<file path="src/rtl/alu_mul_seq.sv">
// ============================================================================
// alu_mul_seq : sequential shift-and-add multiplier driving a shared ALU
// Revision    : 1.0
// ============================================================================
`default_nettype none

module alu_mul_seq #(
  parameter int WIDTH = 32,
  parameter int CNT_W = 6
) (
  input  logic             clk,
  input  logic             rst_n,
  input  logic             start,
  input  logic [WIDTH-1:0] op_a,
  input  logic [WIDTH-1:0] op_b,
  output logic             ready,
  output logic             done,
  output logic [WIDTH-1:0] product,
  output logic [2:0]       alu_ctrl,
  output logic [WIDTH-1:0] alu_busA,
  output logic [WIDTH-1:0] alu_busB,
  input  logic [WIDTH-1:0] alu_out
);

  localparam logic [2:0]       C_NOP  = 3'b000;
  localparam logic [2:0]       C_ADD  = 3'b001;
  localparam logic [2:0]       C_SLL  = 3'b111;
  localparam logic [CNT_W-1:0] C_LAST = CNT_W'(WIDTH - 1);

  typedef enum logic [1:0] {
    S_IDLE = 2'd0,
    S_ADDP = 2'd1,
    S_SHFT = 2'd2,
    S_DONE = 2'd3
  } state_t;

  state_t           r_state;
  state_t           w_next;
  logic [WIDTH-1:0] r_acc;
  logic [WIDTH-1:0] r_mcand;
  logic [WIDTH-1:0] r_mult;
  logic [CNT_W-1:0] r_cnt;
  logic [WIDTH-1:0] r_product;

  always_ff @(posedge clk or negedge rst_n) begin
    if (!rst_n) begin
      r_state <= S_IDLE;
    end else begin
      r_state <= w_next;
    end
  end

  always_comb begin
    w_next   = r_state;
    ready    = 1'b0;
    done     = 1'b0;
    alu_ctrl = C_NOP;
    alu_busA = '0;
    alu_busB = '0;
    unique case (r_state)
      S_IDLE: begin
        ready = 1'b1;
        if (start) w_next = S_ADDP;
      end
      S_ADDP: begin
        // Skip the ALU entirely when this multiplier bit is zero.
        if (r_mult[0]) begin
          alu_ctrl = C_ADD;
          alu_busA = r_acc;
          alu_busB = r_mcand;
        end
        w_next = S_SHFT;
      end
      S_SHFT: begin
        alu_ctrl = C_SLL;
        alu_busA = r_mcand;
        alu_busB = WIDTH'(1);
        w_next   = (r_cnt == C_LAST) ? S_DONE : S_ADDP;
      end
      S_DONE: begin
        done   = 1'b1;
        w_next = S_IDLE;
      end
      default: w_next = S_IDLE;
    endcase
  end

  always_ff @(posedge clk or negedge rst_n) begin
    if (!rst_n) begin
      r_acc     <= '0;
      r_mcand   <= '0;
      r_mult    <= '0;
      r_cnt     <= '0;
      r_product <= '0;
    end else begin
      unique case (r_state)
        S_IDLE: begin
          if (start) begin
            r_acc   <= '0;
            r_mcand <= op_a;
            r_mult  <= op_b;
            r_cnt   <= '0;
          end
        end
        S_ADDP: begin
          if (r_mult[0]) r_acc <= alu_out;
        end
        S_SHFT: begin
          r_mcand <= alu_out;
          r_mult  <= r_mult >> 1;
          r_cnt   <= r_cnt + 1'b1;
        end
        S_DONE: begin
          r_product <= r_acc;
        end
        default: ;
      endcase
    end
  end

  assign product = r_product;

endmodule

`default_nettype wire

</file>
<file path="config.mk">
export PLATFORM = ihp-sg13g2
export DESIGN_NAME = alu_mul_seq
export DESIGN_NICKNAME = d
export VERILOG_FILES = /design/src/rtl/alu_mul_seq.sv
export SDC_FILE = /design/constraint.sdc
export NUM_CORES = 1
export LEC_CHECK = 0
export ABC_AREA = 1
export CAP_MARGIN = 20
export CORE_ASPECT_RATIO = 2
export CORE_MARGIN = 24
export CORE_UTILIZATION = 62
export CTS_CLUSTER_DIAMETER = 120
export DETAILED_ROUTE_END_ITERATION = 16
export DONT_BUFFER_PORTS = 1
export GPL_TIMING_DRIVEN = 0
export MAX_ROUTING_LAYER = Metal4
export PLACE_DENSITY = 0.82
export SYNTH_ARGS = -nofsm -noshare
export SYNTH_HDL_FRONTEND = slang
export SYNTH_SLANG_ARGS = --single-unit
</file>
<file path="constraint.sdc">
create_clock -name clk -period 1.05 [get_ports clk]
set_input_delay 0.105 -clock clk [delete_from_list [all_inputs] [get_ports clk]]
set_output_delay 0.105 -clock clk [all_outputs]
set_load 0.03 [all_outputs]
</file>
==> qor.txt, run 1 <==
Synth top cells by count -> dfrbpq_1, o21ai_1, nand2_1
Main area contributors after synthesis -> dfrbpq_1, o21ai_1, nand2_1
GPL Wtd Cong -> 0.771
Worst-path endpoint after global-route repair_timing -> alu_busA[21]
Area leader, netlist -> dfrbpq_1
Root buf cell -> buf_8
Cts bufs inserted -> 49
Buffers on Ports -> 0
Post-synthesis sequential area ratio -> 0.547
Most common cell in the synthesized netlist -> dfrbpq_1
YS warnings -> 1
WEP type -> top-level output
Detailed placement HPWL -> 25.2 mm
Yosys top cell area share -> 0.547
Die height -> 246 µm
Place WS -> -0.482 ns
Clock Path Buffers -> 3
CTS H-tree depth -> 5
CTS Sinks -> 136
Status -> did not finish
Die W -> 147 µm
Synth cell types -> 17
Halt Stage -> global routing (5_1_grt)
Largest net degree at the start of global routing -> 137
Top-Level Pins -> 200
Synthesized Nets -> 883
Initial antenna violation count -> 0
Row count -> 51
Syn_area_per_cell -> 15.5 µm²
Synthesized area -> 0.0122 mm²
Post-Place Cells -> 841
Gate count of the mapped netlist -> 784
Register bit count reported by yosys -> 136
Stop err -> [ERROR DPL-0033] detailed placement checks failed during check placement.
Initial Util -> 0.639
Most used DFF post-synth -> dfrbpq_1
## what timing repair did
item	in CTS
hold buffers	97
setup buffers	38
endpoints found under the hold margin	170
pin swaps	23
resized for setup	296
endpoints found under the setup margin	198
## kinds of logic after synthesis
logic type      share of synthesized area
simple gates                        0.232
buf+inv                            0.0742
flops                               0.547
compound gates                      0.147
## per-stage QoR
step | util | cell area [µm²]
after detailed placement | 0.661 | 12600
after CTS | 0.948 | 18100
after global placement | 0.639 | 12200
after floorplan | - | 12200
==> run 2, diff against run 1 <==
==> config.mk (replaced) <==
export PLATFORM = ihp-sg13g2
export DESIGN_NAME = alu_mul_seq
export DESIGN_NICKNAME = d
export VERILOG_FILES = /design/src/rtl/alu_mul_seq.sv
export SDC_FILE = /design/constraint.sdc
export NUM_CORES = 1
export LEC_CHECK = 0
export ABC_AREA = 1
export CAP_MARGIN = 20
export CORE_MARGIN = 24
export CORE_UTILIZATION = 40
export DETAILED_ROUTE_END_ITERATION = 16
export DONT_BUFFER_PORTS = 1
export GPL_TIMING_DRIVEN = 0
export PLACE_DENSITY_LB_ADDON = 0.15
export SYNTH_ARGS = -nofsm -noshare
export SYNTH_HDL_FRONTEND = slang
export SYNTH_SLANG_ARGS = --single-unit
==> qor.txt, run 2 <==
Vias in the first global route -> 6714
R2R setup slack -> -0.26 ns
Crit Path Class -> reg2out
CP cell instances -> inv_4 -> nor2_2 -> nand2_2 -> buf_8 -> buf_16 -> buf_16 -> o21ai_1
Clock share of power -> 0.233
Cts bufs inserted -> 49
CTS Sinks -> 136
Highest metal used -> Metal5
Multi-input gate area -> 0.00480 mm²
Worst reg2reg path endpoint -> r_acc[10]
CTS H-tree depth -> 5
RSZ-0062 raised after global routing -> true
Detailed placement HPWL -> 26.8 mm
Initial Util -> 0.411
Initial antenna violation count -> 0
Wire per inst -> 35.5 µm
Worst r2r src -> r_state[1]
Final Max Slew Viols -> 0
Critical-path top delay cell -> o21ai_1
Final WL -> 37.1 mm
Synthesized area -> 0.0122 mm²
Worst hold path type -> in2async
DR vias/cell -> 6.19
Insertion delay to the later sink of the worst-skew pair -> 0.38 ns
Synthesized Nets -> 883
Remaining antenna violation count -> 0
Commonest non-fill, non-tap cell in the layout -> dfrbpq_1
CTS tree -> done
GPL Wtd Cong -> 0.576
Die area -> 0.0495 mm²
Status -> finished, violations left
CP Data Required Time -> 0.94 ns
Vias -> 6471
Reg power frac -> 0.405
Worst EP arrival -> 1.37 ns
Diode count -> 0
Comb pwr share -> 0.362
Crit-path max cell delay -> 0.39 ns
Sw frac -> 0.306
Root buf cell -> buf_8
Minimum clock period -> 1.48 ns
PD cells -> 1550 mW/mm²
LEAKAGE -> 0.907 µW
Area leader, netlist -> dfrbpq_1
Most used DFF post-synth -> dfrbpq_1
Yosys top cell area share -> 0.547
Hold Slack -> -0.0456 ns
Setup Viol. Count Final -> 248
WL Metal3 -> 17.4 mm
Gate count of the mapped netlist -> 784
Final nets -> 1139
Switch Pwr -> 8550 µW
CP startpoint kind -> flip-flop
Fmax -> 678 MHz
Util after Layout -> 0.609
Fin. Hold Viols -> 34
Worst Clk Skew -> 0.0145 ns
GRT Util Overall -> 0.0967
Max-fanout violation count -> 5
Post-route worst setup slack -> -0.425 ns
Int Pwr -> 19400 µW
Failing checks -> hold timing, fanout limit, setup timing
CTS clk-pin slew, worst paths -> 0.03 ns
Area delta synth->final -> 48.2%
Register Area -> 0.00667 mm²
Post-synthesis sequential area ratio -> 0.547
Syn_area_per_cell -> 15.5 µm²
Largest net degree at the start of global routing -> 137
Worst IR drop on VDD -> 26400 µV
MaxCap Viol Count -> 0
First-pass GRT wire length -> 52.7 mm
Core Region -> 0.0296 mm²
Clock Path Buffers -> 3
Fraction of layout cells with a size suffix above 1 -> 0.224
Fillers -> 1523
Worst setup EP type -> output port
Commonest non-fill, non-tap cells in the layout -> dfrbpq_1, o21ai_1, dlygate4sd3_1, nand2_1, buf_8
Top-Level Pins -> 200
Setup tns final -> -49.44 ns
Die W -> 223 µm
DRC violations left -> 0
Tap Cells -> 0
Buffers on Ports -> 0
Row count -> 45
Worst Path Max Fanout -> 8
Main area contributors after synthesis -> dfrbpq_1, o21ai_1, nand2_1
Synth top cells by count -> dfrbpq_1, o21ai_1, nand2_1
Die height -> 223 µm
Cell repeated most along the worst path -> buf_16
Most common cell in the synthesized netlist -> dfrbpq_1
Period utilization -> 1.41
Synth cell types -> 17
Worst-margin pin slew -> 0.738 ns
Register bit count reported by yosys -> 136
Wire length on Metal4 -> 781 µm
Drt first pass iters -> 4
Place WS -> -0.500 ns
Metal2 Routed Length -> 18.9 mm
Grt ovf -> 0
YS warnings -> 1
Max-slew headroom -> 0.706
Worst reg2reg path depth -> 11
DR iter-0 viols -> 389
## run 2: cell counts after synthesis
No cell type changed its count.
## run 2: final cells by class
class | instances | share of cell area
sequential | 136 | 0.369
multi-input combinational | 543 | 0.266
timing repair buffer | 209 | 0.208
clock buffer | 49 | 0.0833
buffer | 58 | 0.0577
inverter | 43 | 0.0140
clock inverter | 8 | 0.00241
## run 2: logic make-up (layout without fill, tap and decap cells)
group / after synthesis / after routing / synth area share
AO/OA/AOI/OAI: 197 / 197 / 0.147
AND/OR/NAND/NOR: 346 / 346 / 0.232
flip-flops: 136 / 136 / 0.547
buffers and inverters: 105 / 367 / 0.0742
## run 2: timing repair
item | in CTS | in global routing
hold buffers | 97 | 4
setup endpoints to repair | 199 | 201
gates resized for setup | 213 | 62
hold endpoints to repair | 168 | 56
setup buffers | 35 | 14
pin swaps | 23 | 20
## run 2: critical path: cells and delay by family, from the launching register on
kind,cells,cell delay [ns]
AO/OA/AOI/OAI,1,0.39
buffers and inverters,4,0.29
flip-flops,1,0.22
AND/OR/NAND/NOR,2,0.12
## run 2: stage by stage
step	power (µW)	cell area, µm²	cells
floorplan	15800	12200	784
global placement	17500	12200	784
detailed placement	18200	12600	843
CTS	27300	17300	1030
global route	29100	18100	1046
finish	27900	18100	1046
## run 2: power groups by stage
stage / combinational [µW] / clock [µW] / sequential, µW
6_report: 10100 / 6510 / 11300
5_1_grt: 10800 / 6810 / 11500
2_1_floorplan: 4890 / 0 / 10900
4_1_cts: 9520 / 6550 / 11300
3_3_place_gp: 6290 / 0 / 11200
3_5_place_dp: 6860 / 0 / 11300
## run 2: how the worst max path moves through the flow
stage | startpoint | to
after floorplan | r_state[0] | alu_busB[10]
after global placement | r_state[0] | alu_busA[3]
after detailed placement | r_state[0] | alu_busB[3]
after CTS | r_state[0] | alu_busA[2]
after global routing | r_state[0] | alu_busA[20]
final | r_state[0] | alu_busA[29]
## run 2: routing by layer
metal	GRT usage	vias up
Metal5	0	-
Metal2	0.232	3109
Metal4	0.0000897	2
Metal3	0.162	156
Metal1	-	3204
No activity file was read; power rests on OpenSTA's default activity.
==> run 3, diff against run 2 <==
--- a/config.mk
+++ b/config.mk
@@ -5,7 +5,6 @@
 export SDC_FILE = /design/constraint.sdc
 export NUM_CORES = 1
 export LEC_CHECK = 0
-export ABC_AREA = 1
 export CAP_MARGIN = 20
 export CORE_MARGIN = 24
 export CORE_UTILIZATION = 40
==> qor.txt, run 3 <==
Clock Path Buffers -> 3
Critical-path top delay cell -> o21ai_1
Area delta synth->final -> 49.2%
Worst-margin pin slew -> 0.451 ns
Design area -> 0.0185 mm²
RSZ-0062 raised after global routing -> true
Most common cell in the synthesized netlist -> dfrbpq_1
Fmax -> 652 MHz
CTS Sinks -> 136
Gate count of the mapped netlist -> 618
Comb pwr share -> 0.407
Worst Clk Skew -> 0.00462 ns
GPL Wtd Cong -> 0.594
Commonest non-fill, non-tap cells in the layout -> dfrbpq_1, mux2_1, o21ai_1, dlygate4sd3_1, buf_8
First-pass GRT wire length -> 50.2 mm
Vias -> 5673
Main area contributors after synthesis -> dfrbpq_1, mux2_1, o21ai_1
Cell Area, Placed -> 0.0127 mm²
Worst IR drop on VDD -> 31200 µV
Syn_area_per_cell -> 20.1 µm²
Final WL -> 35.0 mm
Initial Util -> 0.415
Failing checks -> hold timing, fanout limit, setup timing
CTS H-tree depth -> 5
GRT Util Overall -> 0.0903
MaxCap Viol Count -> 0
Final Max Slew Viols -> 0
CTS clk-pin slew, worst paths -> 0.03 ns
Fraction of layout cells with a size suffix above 1 -> 0.255
Area leader, netlist -> dfrbpq_1
Status -> finished, violations left
Crit-path max cell delay -> 0.36 ns
Wire per inst -> 39.6 µm
Commonest non-fill, non-tap cell in the layout -> dfrbpq_1
Max-slew headroom -> 0.820
Finished Layout Cells -> 883
Final nets -> 976
DR vias/cell -> 6.42
Insertion delay to the later sink of the worst-skew pair -> 0.37 ns
Die height -> 224 µm
Buffers on Ports -> 0
Top-Level Pins -> 200
Worst hold path type -> in2async
Hold Slack -> -0.118 ns
Post-route worst setup slack -> -0.484 ns
Worst Path Max Fanout -> 8
Yosys top cell area share -> 0.538
Crit-path leading delay family -> compound AO/OA/AOI/OAI gates
Crit Path Class -> reg2out
Die area -> 0.0502 mm²
CTS tree -> done
Int Pwr -> 21700 µW
Die W -> 224 µm
Switch Pwr -> 8220 µW
Worst setup EP type -> output port
Tot Pwr -> 29900 µW
CP Data Required Time -> 0.94 ns
LEAKAGE -> 0.936 µW
CP cell instances -> buf_16 -> nor2b_2 -> nand2_2 -> buf_4 -> buf_8 -> buf_8 -> o21ai_1
Tap Cells -> 0
Sw frac -> 0.275
R2R setup slack -> -0.32 ns
Vias in the first global route -> 5979
Largest net degree at the start of global routing -> 96
Post-synthesis sequential area ratio -> 0.538
Place WS -> -0.926 ns
Remaining antenna violation count -> 0
DR iter-0 viols -> 265
YS warnings -> 1
Synth top cells by count -> dfrbpq_1, mux2_1, o21ai_1
Initial antenna violation count -> 0
Synth cell types -> 27
Row count -> 45
Grt ovf -> 0
Cts bufs inserted -> 49
CP startpoint kind -> flip-flop
Max-fanout violation count -> 1
Clock share of power -> 0.216
Drt first pass iters -> 4
Crit path buffers/inverters -> 4
DRC violations left -> 0
Root buf cell -> buf_8
Post-Place Cells -> 664
Fin. Hold Viols -> 90
Minimum clock period -> 1.53 ns
Reg power frac -> 0.377
Period utilization -> 1.46
PD cells -> 1620 mW/mm²
Cell repeated most along the worst path -> buf_8
Detailed placement HPWL -> 23.9 mm
Diode count -> 0
Register bit count reported by yosys -> 136
Most used DFF post-synth -> dfrbpq_1
Fillers -> 1389
Setup Viol. Count Final -> 179
Synthesized area -> 0.0124 mm²
Core Region -> 0.0299 mm²
Synthesized Nets -> 717
Worst EP arrival -> 1.43 ns
==> run 3: final timing paths <==
check / startpoint / to / depth (start not counted)
max in group asynchronous: rst_n / r_mult[26] / 4
worst max-delay path: r_state[1] / alu_busA[22] / 7
min in group clk: start / r_acc[21] / 4
worst min-delay path: rst_n / r_mult[1] / 0
worst max register to register: r_state[1] / r_mcand[19] / 13
worst min register to register: r_mult[11] / r_mult[11] / 1
==> run 3: power by group through the flow <==
stage / logic [µW] / clock network [µW] / registers (µW)
finish: 12200 / 6450 / 11300
global route: 12900 / 6750 / 11500
CTS: 11300 / 6490 / 11300
detailed placement: 8010 / 0 / 11300
global placement: 7440 / 0 / 11300
floorplan: 6150 / 0 / 11000
==> run 3: per-layer routing <==
layer   part of all wire  up-vias  GRT usage  wire [µm]
Metal1                 -     2779          -          -
Metal5            0.0015        -          0         51
Metal2              0.53     2753      0.222      18700
Metal4             0.032        6    0.00500       1140
Metal3              0.43      135      0.143      15100
==> run 3: area by class of cell <==
type | instances | area [µm²] | share of cell area
Sequential cell | 136 | 6670 | 0.361
Multi-Input combinational cell | 394 | 4780 | 0.259
Timing Repair Buffer | 213 | 4070 | 0.220
Clock buffer | 49 | 1500 | 0.0814
Buffer | 45 | 1180 | 0.0636
Inverter | 38 | 250 | 0.0135
Clock inverter | 8 | 43.5 | 0.00236
==> run 3: timing repair <==
item,CTS,global route
endpoints found under the setup margin,201,208
hold endpoints to repair,131,1
setup buffers,44,18
hold buffers,101,1
resized for setup,242,44
pin swaps,17,9
==> run 3: kinds of logic after synthesis <==
family,count (synthesis),synth area share
and+or+nand+nor,155,0.110
AOI/OAI and AO/OA,111,0.0821
buffers and inverters,88,0.0834
DFF,136,0.538
muxes,128,0.187
==> run 3: per-stage QoR <==
stage	utilization	setup TNS, ns	hold slack, ns
global route	0.619	-59.65	0.0102
floorplan	-	0	0.202
global placement	0.415	-5.10	0.219
detailed placement	0.426	-99.71	0.221
CTS	0.600	-43.55	0.00105
finish	0.619	-46.94	-0.118
